## src/rtl/game_sound_pkg.sv

```systemverilog
// Shared types and melody tables for the game sound player.
// Half-periods are in clock cycles before the per-build multiplier.
package game_sound_pkg;

  typedef enum logic {MEL_LOSE, MEL_WIN} melody_e;
  typedef enum logic [1:0] {IDLE, PLAY, GAP, DONE} state_e;

  localparam logic [9:0] WIN_FREQ  = 10'd1;
  localparam logic [9:0] LOSE_FREQ = 10'd0;
  localparam int LOSE_NOTES = 3;
  localparam int WIN_NOTES  = 4;
  localparam int MAX_HP     = 12;

  function automatic logic [3:0] half_period_base(melody_e m, logic [1:0] idx);
    logic [3:0] hp;
    hp = 4'd8;
    if (m == MEL_WIN) begin
      case (idx)
        2'd0:    hp = 4'd6;
        2'd1:    hp = 4'd5;
        2'd2:    hp = 4'd4;
        default: hp = 4'd3;
      endcase
    end else begin
      case (idx)
        2'd0:    hp = 4'd8;
        2'd1:    hp = 4'd10;
        default: hp = 4'd12;
      endcase
    end
    return hp;
  endfunction

  function automatic logic [1:0] last_note(melody_e m);
    return (m == MEL_WIN) ? 2'(WIN_NOTES - 1) : 2'(LOSE_NOTES - 1);
  endfunction

endpackage

```

## src/rtl/tone_divider.sv

```systemverilog
// Square-wave generator: toggles its output every half_period enabled cycles.
// clr restarts the wave low with the counter at zero.
import game_sound_pkg::*;

module tone_divider #(
  parameter int HP_W = 4
) (
  input  logic            clk,
  input  logic            resetN,
  input  logic            en,
  input  logic            clr,
  input  logic [HP_W-1:0] half_period,
  output logic            wave_o
);

  logic [HP_W-1:0] tone_cnt_q, tone_cnt_d;
  logic            wave_q, wave_d;

  always_comb begin
    tone_cnt_d = tone_cnt_q;
    wave_d     = wave_q;
    if (clr) begin
      tone_cnt_d = '0;
      wave_d     = 1'b0;
    end else if (en) begin
      if (tone_cnt_q == half_period - HP_W'(1)) begin
        tone_cnt_d = '0;
        wave_d     = ~wave_q;
      end else begin
        tone_cnt_d = tone_cnt_q + HP_W'(1);
      end
    end
  end

  always_ff @(posedge clk or negedge resetN) begin
    if (!resetN) begin
      tone_cnt_q <= '0;
      wave_q     <= 1'b0;
    end else begin
      tone_cnt_q <= tone_cnt_d;
      wave_q     <= wave_d;
    end
  end

  assign wave_o = wave_q;

endmodule

```

## src/rtl/game_sound_player.sv

```systemverilog
// Plays a short win/lose square-wave jingle on a rising edge of enable_sound.
// Reports busy while notes/gaps are in progress and a one-cycle done pulse.
import game_sound_pkg::*;

module game_sound_player #(
  parameter int NOTE_TICKS = 40,
  parameter int GAP_TICKS  = 4,
  parameter int HP_MULT    = 1
) (
  input  logic       clk,
  input  logic       resetN,
  input  logic       enable_sound,
  input  logic [9:0] sound_freq,
  output logic       audio_out,
  output logic       busy,
  output logic [1:0] note_idx,
  output logic       done
);

  localparam int HP_W = $clog2(MAX_HP * HP_MULT + 1);
  localparam int NCW  = (NOTE_TICKS > 1) ? $clog2(NOTE_TICKS) : 1;
  localparam int GCW  = (GAP_TICKS > 1) ? $clog2(GAP_TICKS) : 1;

  state_e          state_q, state_d;
  melody_e         melody_q, melody_d;
  logic [1:0]      note_idx_q, note_idx_d;
  logic [NCW-1:0]  note_cnt_q, note_cnt_d;
  logic [GCW-1:0]  gap_cnt_q, gap_cnt_d;
  logic            en_q;
  logic            trig, wave;
  logic [HP_W-1:0] half_period;

  assign trig        = enable_sound & ~en_q;
  assign half_period = HP_W'(HP_MULT * int'(half_period_base(melody_q, note_idx_q)));

  always_ff @(posedge clk or negedge resetN) begin
    if (!resetN) begin
      state_q    <= IDLE;
      melody_q   <= MEL_LOSE;
      note_idx_q <= '0;
      note_cnt_q <= '0;
      gap_cnt_q  <= '0;
      en_q       <= 1'b0;
    end else begin
      state_q    <= state_d;
      melody_q   <= melody_d;
      note_idx_q <= note_idx_d;
      note_cnt_q <= note_cnt_d;
      gap_cnt_q  <= gap_cnt_d;
      en_q       <= enable_sound;
    end
  end

  always_comb begin
    state_d    = state_q;
    melody_d   = melody_q;
    note_idx_d = note_idx_q;
    note_cnt_d = note_cnt_q;
    gap_cnt_d  = gap_cnt_q;
    case (state_q)
      IDLE: if (trig) begin
        state_d    = PLAY;
        melody_d   = (sound_freq == WIN_FREQ) ? MEL_WIN : MEL_LOSE;
        note_idx_d = '0;
        note_cnt_d = '0;
      end
      PLAY: if (note_cnt_q == NCW'(NOTE_TICKS - 1)) begin
        note_cnt_d = '0;
        gap_cnt_d  = '0;
        if (note_idx_q == last_note(melody_q)) begin
          state_d    = DONE;
          note_idx_d = '0;
        end else begin
          state_d = GAP;
        end
      end else begin
        note_cnt_d = note_cnt_q + NCW'(1);
      end
      GAP: if (gap_cnt_q == GCW'(GAP_TICKS - 1)) begin
        gap_cnt_d  = '0;
        state_d    = PLAY;
        note_idx_d = note_idx_q + 2'd1;
      end else begin
        gap_cnt_d = gap_cnt_q + GCW'(1);
      end
      default: state_d = IDLE;
    endcase
  end

  // Divider held clear outside PLAY so every note starts low at count zero.
  tone_divider #(.HP_W(HP_W)) u_tone (
    .clk         (clk),
    .resetN      (resetN),
    .en          (state_q == PLAY),
    .clr         (state_q != PLAY),
    .half_period (half_period),
    .wave_o      (wave)
  );

  always_comb begin
    busy      = (state_q == PLAY) || (state_q == GAP);
    done      = (state_q == DONE);
    audio_out = wave & (state_q == PLAY);
    note_idx  = note_idx_q;
  end

endmodule

```

## config.mk

```make
export PLATFORM = asap7
export DESIGN_NAME = game_sound_player
export DESIGN_NICKNAME = d
export VERILOG_FILES = /design/src/rtl/game_sound_pkg.sv /design/src/rtl/tone_divider.sv /design/src/rtl/game_sound_player.sv
export SDC_FILE = /design/constraint.sdc
export NUM_CORES = 1
export LEC_CHECK = 0
export BUFFER_PORTS_ARGS = -buffer_cell BUFx2_ASAP7_75t_R
export CAP_MARGIN = 10
export CORE_UTILIZATION = 40
export CORNER = TC
export CTS_CLUSTER_DIAMETER = 20
export DETAILED_ROUTE_END_ITERATION = 16
export GPL_ROUTABILITY_DRIVEN = 0
export PLACE_DENSITY_LB_ADDON = 0.05
export SYNTH_ARGS = -nofsm -noshare
export SYNTH_HDL_FRONTEND = slang
export SYNTH_SLANG_ARGS = --single-unit
```

## constraint.sdc

```tcl
# times in ps, capacitances in fF
create_clock -name clk -period 670 [get_ports clk]
set_input_delay 0 -clock clk [delete_from_list [all_inputs] [get_ports clk]]
set_output_delay 0 -clock clk [all_outputs]
set_load 3 [all_outputs]
```

==> results.json, run 1 <==
{
  "crit_chain": "INVx1 > AO21x2 > OR4x1 > OA211x2 > OAI22x1",
  "die_area_um2": 73.0,
  "crit_arrival_ps": 318,
  "period_needed_ps": 291,
  "slew_viol_final": 0,
  "timing.reg2reg.setup_slack_ps": 379,
  "clk_pin_slew_worst_paths_ps": 34,
  "cts.sink_count": 19,
  "worst-path-buf-inv": 1,
  "finClkSkew_ps": 3.99,
  "max_cap_viol_count": 0,
  "yosysWarnings": 1,
  "setup_viol": 0,
  "hold_viol": 0,
  "synth-xor-area-share": 0.0468,
  "hp-class": "primary input to async pin",
  "ir_drop_mv": 1.10,
  "synth-compound-area-share": 0.241,
  "num_rows": 23,
  "status": "complete, no violations",
  "power_density_mw_per_mm2": 2250,
  "placed_area_um2": 20.0,
  "finalSetupTns_ps": 0,
  "cp_slowest_cell": "DFFASRHQNx1",
  "cp_data_required_time_ps": 697,
  "dp_hpwl_um": 234,
  "wl_um": 313,
  "path_class": "register to register",
  "drc_errors": 0,
  "r2r-start": "state_q[1]",
  "synth-async-reset-ratio": 1.00,
  "io_buffers": 17,
  "grt_max_degree": 20,
  "synth_area_um2": 17.1,
  "fin_total_pwr_uw": 47.5,
  "area_growth_pct": 23.3,
  "rsz0062_at_grt": "no",
  "min_period_over_period": 0.434,
  "synth_area_leaders": "DFFASRHQNx1 (42%), AO21x1 (5.1%), OAI21x1 (4.8%), AOI21x1 (4.1%), INVx1 (4.1%)",
  "vias_per_cell": 6.05,
  "detail-route-antenna-nets": 0,
  "yosysMostFrequentCell": "DFFASRHQNx1",
  "regArea_um2": 7.20,
  "layout-drive-gt1-share": 0.331,
  "grt_pass1_wl_um": 519,
  "postCtsHoldBufs": 10,
  "cp-end-kind": "register",
  "htreeDepth": 1,
  "ys_seq_area_frac": 0.420,
  "critPathTopFamily": "flip-flops",
  "max_freq_ghz": 3.44,
  "pin_count": 18,
  "drtIter0Drc": 21,
  "cts_buffers": 3,
  "crit_fanout": 11,
  "syn_area_per_cell_um2": 0.138,
  "multiInputGateArea_um2": 8.60,
  "synth_comb_area_leader": "compound AO/OA/AOI/OAI gates",
  "grt_pass1_vias": 1200,
  "cp_num_cells": 5,
  "p_leak_nw": 17.6,
  "die_x_um": 8.54,
  "synthAdderAreaFrac": 0,
  "start_util": 0.426,
  "reg2reg_to": "note_cnt_q[5]",
  "p_comb_frac": 0.079,
  "chipHeight_um": 8.54,
  "vias": 1282,
  "cts_setup_buffers": 0,
  "grtUsageTotal": 0.0584,
  "core_area_um2": 40.2,
  "n_fill_cell": 217,
  "final_area_um2": 21.1,
  "num_antenna_cells": 0,
  "cts-root-buf": "BUFx2",
  "overflow": 0,
  "p_switching_uw": 12.8,
  "slew_headroom": 0.694,
  "synth.top_cells.by_count": "DFFASRHQNx1 (19), INVx1 (16), AO21x1 (10), OAI21x1 (7)",
  "swShare": 0.269,
  "worst_setup_path_start_kind": "register",
  "dr.pass1.iters": 3,
  "synth.ff_latch_count": 19,
  "seqPwrFrac": 0.469,
  "post_drt_wl_per_cell_um": 1.48,
  "internal-power_uw": 34.7,
  "synth_top_area_frac": 0.420,
  "clk_latency_ps": 46,
  "yosysTopAreaCell": "DFFASRHQNx1",
  "clock_power_share": 0.452,
  "synth_cell_types": 30,
  "cpPeakStageDelay_ps": 103,
  "synth-simple-area-share": 0.214,
  "reg2reg_depth": 5,
  "cts_tree": "built",
  "nets": 180,
  "clock_path_buffers": 2,
  "ys.flop_type": "DFFASRHQNx1",
  "cts_resized": 0,
  "syn_inst": 124,
  "worstMarginPinSlew_ps": 97.8
}
-- cell families (layout without fill, tap and decap cells) --
logic type	Yosys count	in the layout
flops	19	19
compound gates	38	38
other cells	1	19
buf+inv	24	48
xor+xnor	5	5
simple gates	37	37
-- tightest hold or removal path: stages --
cell	delay (ps)
BUFx2	13
BUFx2	15
BUFx2	15
BUFx2	45
-- area by class of cell --
type,instances,share of cell area
Multi-Input combinational cell,80,0.407
Sequential cell,19,0.341
Timing Repair Buffer,27,0.0932
Tap cell,46,0.0635
Tie cell,19,0.0393
Inverter,17,0.0359
Clock buffer,4,0.0200
-- per-layer routing --
metal / vias up / track usage / routed length (µm)
M5: 0 / 0.0335 / 20
M7: - / 0 / 0
M6: 0 / 0 / 0
M3: 59 / 0.115 / 156
M1: 501 / - / -
M4: 20 / 0.0142 / 20
M2: 702 / 0.126 / 115
-- power by group through the flow --
stage	Clock [mW]	Combinational, mW	Sequential [mW]
floorplan	0	0.00101	0.0230
global placement	0	0.00295	0.0230
detailed placement	0	0.00298	0.0230
CTS	0.0222	0.00375	0.0223
global route	0.0231	0.00404	0.0222
finish	0.0215	0.00376	0.0223
-- per-stage QoR --
stage          cells  setup slack (ps)  hold slack [ps]  utilization
2_1_floorplan    142               405            -21.2            -
6_report         212               379             2.92        0.525
5_1_grt          212               373             3.13        0.525
4_1_cts          212               379             1.08        0.525
3_3_place_gp     198               391             11.7        0.496
3_5_place_dp     198               386             11.9        0.496
-- flip-flops by register name, summed over array words and instances, names as in the netlist --
| signal | flops |
|---|---|
| u_tone.tone_cnt_q | 4 |
| note_idx | 2 |
| note_cnt_q | 6 |
| u_tone.wave_o | 1 |
| en_q | 1 |
| gap_cnt_q | 2 |
| melody_q | 1 |
| state_q | 2 |
-- worst max-delay path by stage --
stage / from / end / slack (ps)
floorplan: note_cnt_q[0] / note_cnt_q[5] / 405
global placement: state_q[1] / note_cnt_q[5] / 391
detailed placement: state_q[1] / note_cnt_q[5] / 386
CTS: state_q[1] / note_cnt_q[5] / 379
global route: state_q[1] / note_cnt_q[5] / 373
finish: state_q[1] / note_cnt_q[5] / 379
-- layout by cell type, fill, tap and decap left out --
cell type    Yosys  routed
AND2x2           3       3
AND3x1           5       5
AND4x1           3       3
AND5x1           2       2
AO21x1          10      10
AO21x2           1       1
AO221x1          2       2
AO32x1           1       1
AOI21x1          6       6
BUFx10           0       1
BUFx2            6      30
DFFASRHQNx1     19      19
INVx1           16      16
INVx2            1       1
NAND2x1          4       4
NAND3x1          2       2
NOR2x1           3       3
OA211x2          4       4
OA21x2           6       6
OAI21x1          7       7
OAI22x1          1       1
OR2x2            2       2
OR2x4            1       1
OR3x1            4       4
OR3x2            1       1
OR4x1            4       4
OR5x1            3       3
TIEHIx1          1      19
XNOR2x2          2       2
XOR2x2           3       3
No activity file was read; power rests on OpenSTA's default activity.
==> run 2: changes to the inputs <==
==> constraint.sdc (replaced) <==
# times in ps, capacitances in fF
create_clock -name clk -period 260 [get_ports clk]
set_input_delay 0 -clock clk [delete_from_list [all_inputs] [get_ports clk]]
set_output_delay 0 -clock clk [all_outputs]
set_load 3 [all_outputs]
==> run 2 against run 1 <==
  * Combinational power increased to 2.6 times the previous value
  * Register-to-register slack got worse by 370 ps
  * Non-clock buffer count increased by 14
  * Highest routed layer unchanged
  * Sequential power increased to 2.6 times the previous value
  * Die area unchanged
  * Largest cell class unchanged
==> results.json, run 2 (synthesis gave the netlist of run 1 again) <==
{
  "cp_slowest_cell": "DFFASRHQNx1",
  "ir_drop_mv": 1.75,
  "final_cells": 226,
  "area_growth_pct": 30.4,
  "power_density_mw_per_mm2": 4890,
  "crit_arrival_ps": 288,
  "slew_viol_final": 0,
  "num_antenna_cells": 0,
  "cpPeakStageDelay_ps": 68,
  "crit_chain": "BUFx6f > AND4x1 > INVx1 > OR5x1 > BUFx2 > OAI21x1 > BUFx2",
  "clk_pin_slew_worst_paths_ps": 32,
  "finClkSkew_ps": 3.43,
  "hp-class": "primary input to async pin",
  "rsz0062_at_grt": "no",
  "die_area_um2": 73.0,
  "num_rows": 23,
  "cp_num_cells": 7,
  "critPathTopFamily": "simple AND/OR/NAND/NOR gates",
  "nets": 194,
  "status": "complete, no violations",
  "core_area_um2": 40.2,
  "worst_slack_ps": 5.47,
  "grtUsageTotal": 0.0597,
  "path_class": "register to register",
  "registers.top_by_ff_count": "note_cnt_q",
  "slew_headroom": 0.733,
  "detail-route-antenna-nets": 0,
  "finalSetupTns_ps": 0,
  "period_needed_ps": 255,
  "cp_data_required_time_ps": 294,
  "die_x_um": 8.54,
  "largest_register_ffs": 6,
  "worst_setup_path_start_kind": "register",
  "cts-root-buf": "BUFx2",
  "cp-end-kind": "register",
  "chipHeight_um": 8.54,
  "clock_path_buffers": 2,
  "fin_total_pwr_uw": 109,
  "htreeDepth": 1,
  "clk_latency_ps": 46,
  "grt_max_degree": 20,
  "dp.cells": 210,
  "drc_errors": 0,
  "post_drt_wl_per_cell_um": 1.43,
  "io_buffers": 17,
  "reg2reg_depth": 7,
  "drtIter0Drc": 28,
  "grt_pass1_vias": 1230,
  "dp_hpwl_um": 243,
  "layout.cells.most_common": "BUFx2",
  "n_fill_cell": 236,
  "vias_per_cell": 5.90,
  "dp_slack_ps": 3.61,
  "vias": 1334,
  "final_util": 0.555,
  "dr.pass1.iters": 2,
  "setup_viol": 0,
  "grt_pass1_wl_um": 527,
  "layout-drive-gt1-share": 0.383,
  "overflow": 0,
  "cts_tree": "built",
  "worst-path-buf-inv": 4,
  "most-common-layout-cells": "BUFx2 (31), DFFASRHQNx1 (19), TIEHIx1 (19)",
  "start_util": 0.426,
  "crit_fanout": 10,
  "crit_path_frequent_cell": "BUFx2",
  "max_freq_ghz": 3.93,
  "pin_count": 18,
  "p_leak_nw": 20.6,
  "top_regs": "note_cnt_q: 6 flops, u_tone.tone_cnt_q: 4 flops",
  "cts_buffers": 3,
  "min_period_over_period": 0.979,
  "cts.sink_count": 19,
  "max_cap_viol_count": 0,
  "hold_viol": 0,
  "worstMarginPinSlew_ps": 85.6,
  "wl_um": 323
}
## run 2: layout make-up
type / count / area, µm² / share of cell area
clock buffer: 4 / 0.292 / 0.0131
inverter: 17 / 0.758 / 0.0339
multi-input combinational: 80 / 8.66 / 0.388
sequential: 19 / 7.20 / 0.322
tap: 46 / 1.34 / 0.0601
tie: 19 / 0.831 / 0.0372
timing repair buffer: 41 / 3.25 / 0.146
## run 2: layer usage
| metal | vias to the layer above | routed length, µm | track usage |
|---|---|---|---|
| M1 | 529 | - | - |
| M2 | 739 | 118 | 0.125 |
| M3 | 46 | 166 | 0.121 |
| M4 | 20 | 17 | 0.0142 |
| M5 | 0 | 21 | 0.0341 |
| M6 | 0 | 0 | 0 |
| M7 | - | 0 | 0 |
## run 2: repair_timing
item | in CTS | in global routing
cloned | 0 | 0
hold endpoints to repair | 21 | 0
resized for setup | 0 | 3
setup endpoints to repair | 1 | 4
hold buffers | 10 | 0
setup buffers | 1 | 1
## run 2: tightest hold or removal path: cells and delay by family
family,cells,cell delay (ps)
buffers and inverters,4,89
## run 2: final timing paths
path / startpoint / endpoint / slack (ps)
worst min-delay path: resetN / en_q / 5
min in group clk: sound_freq[9] / melody_q / 7
worst max-delay path: state_q[1] / melody_q / 5
worst min register to register: note_cnt_q[3] / note_cnt_q[3] / 62
worst max register to register: state_q[1] / melody_q / 5
max in group asynchronous: resetN / u_tone.tone_cnt_q[1] / 230
## run 2: through the flow
stage	hold WS [ps]	cell area [µm²]
after floorplan	-21.2	17.9
after global placement	11.2	21.0
after detailed placement	11.7	21.0
after CTS	2.26	22.1
after global routing	5.64	22.3
final	4.62	22.3
## run 2: report_power, final
part	internal [mW]	switching (mW)	leakage [nW]
clock	0.0157	0.0264	0.273
sequential	0.0571	0.000293	3.16
combinational	0.00431	0.00543	17.2
total	0.0771	0.0321	20.6
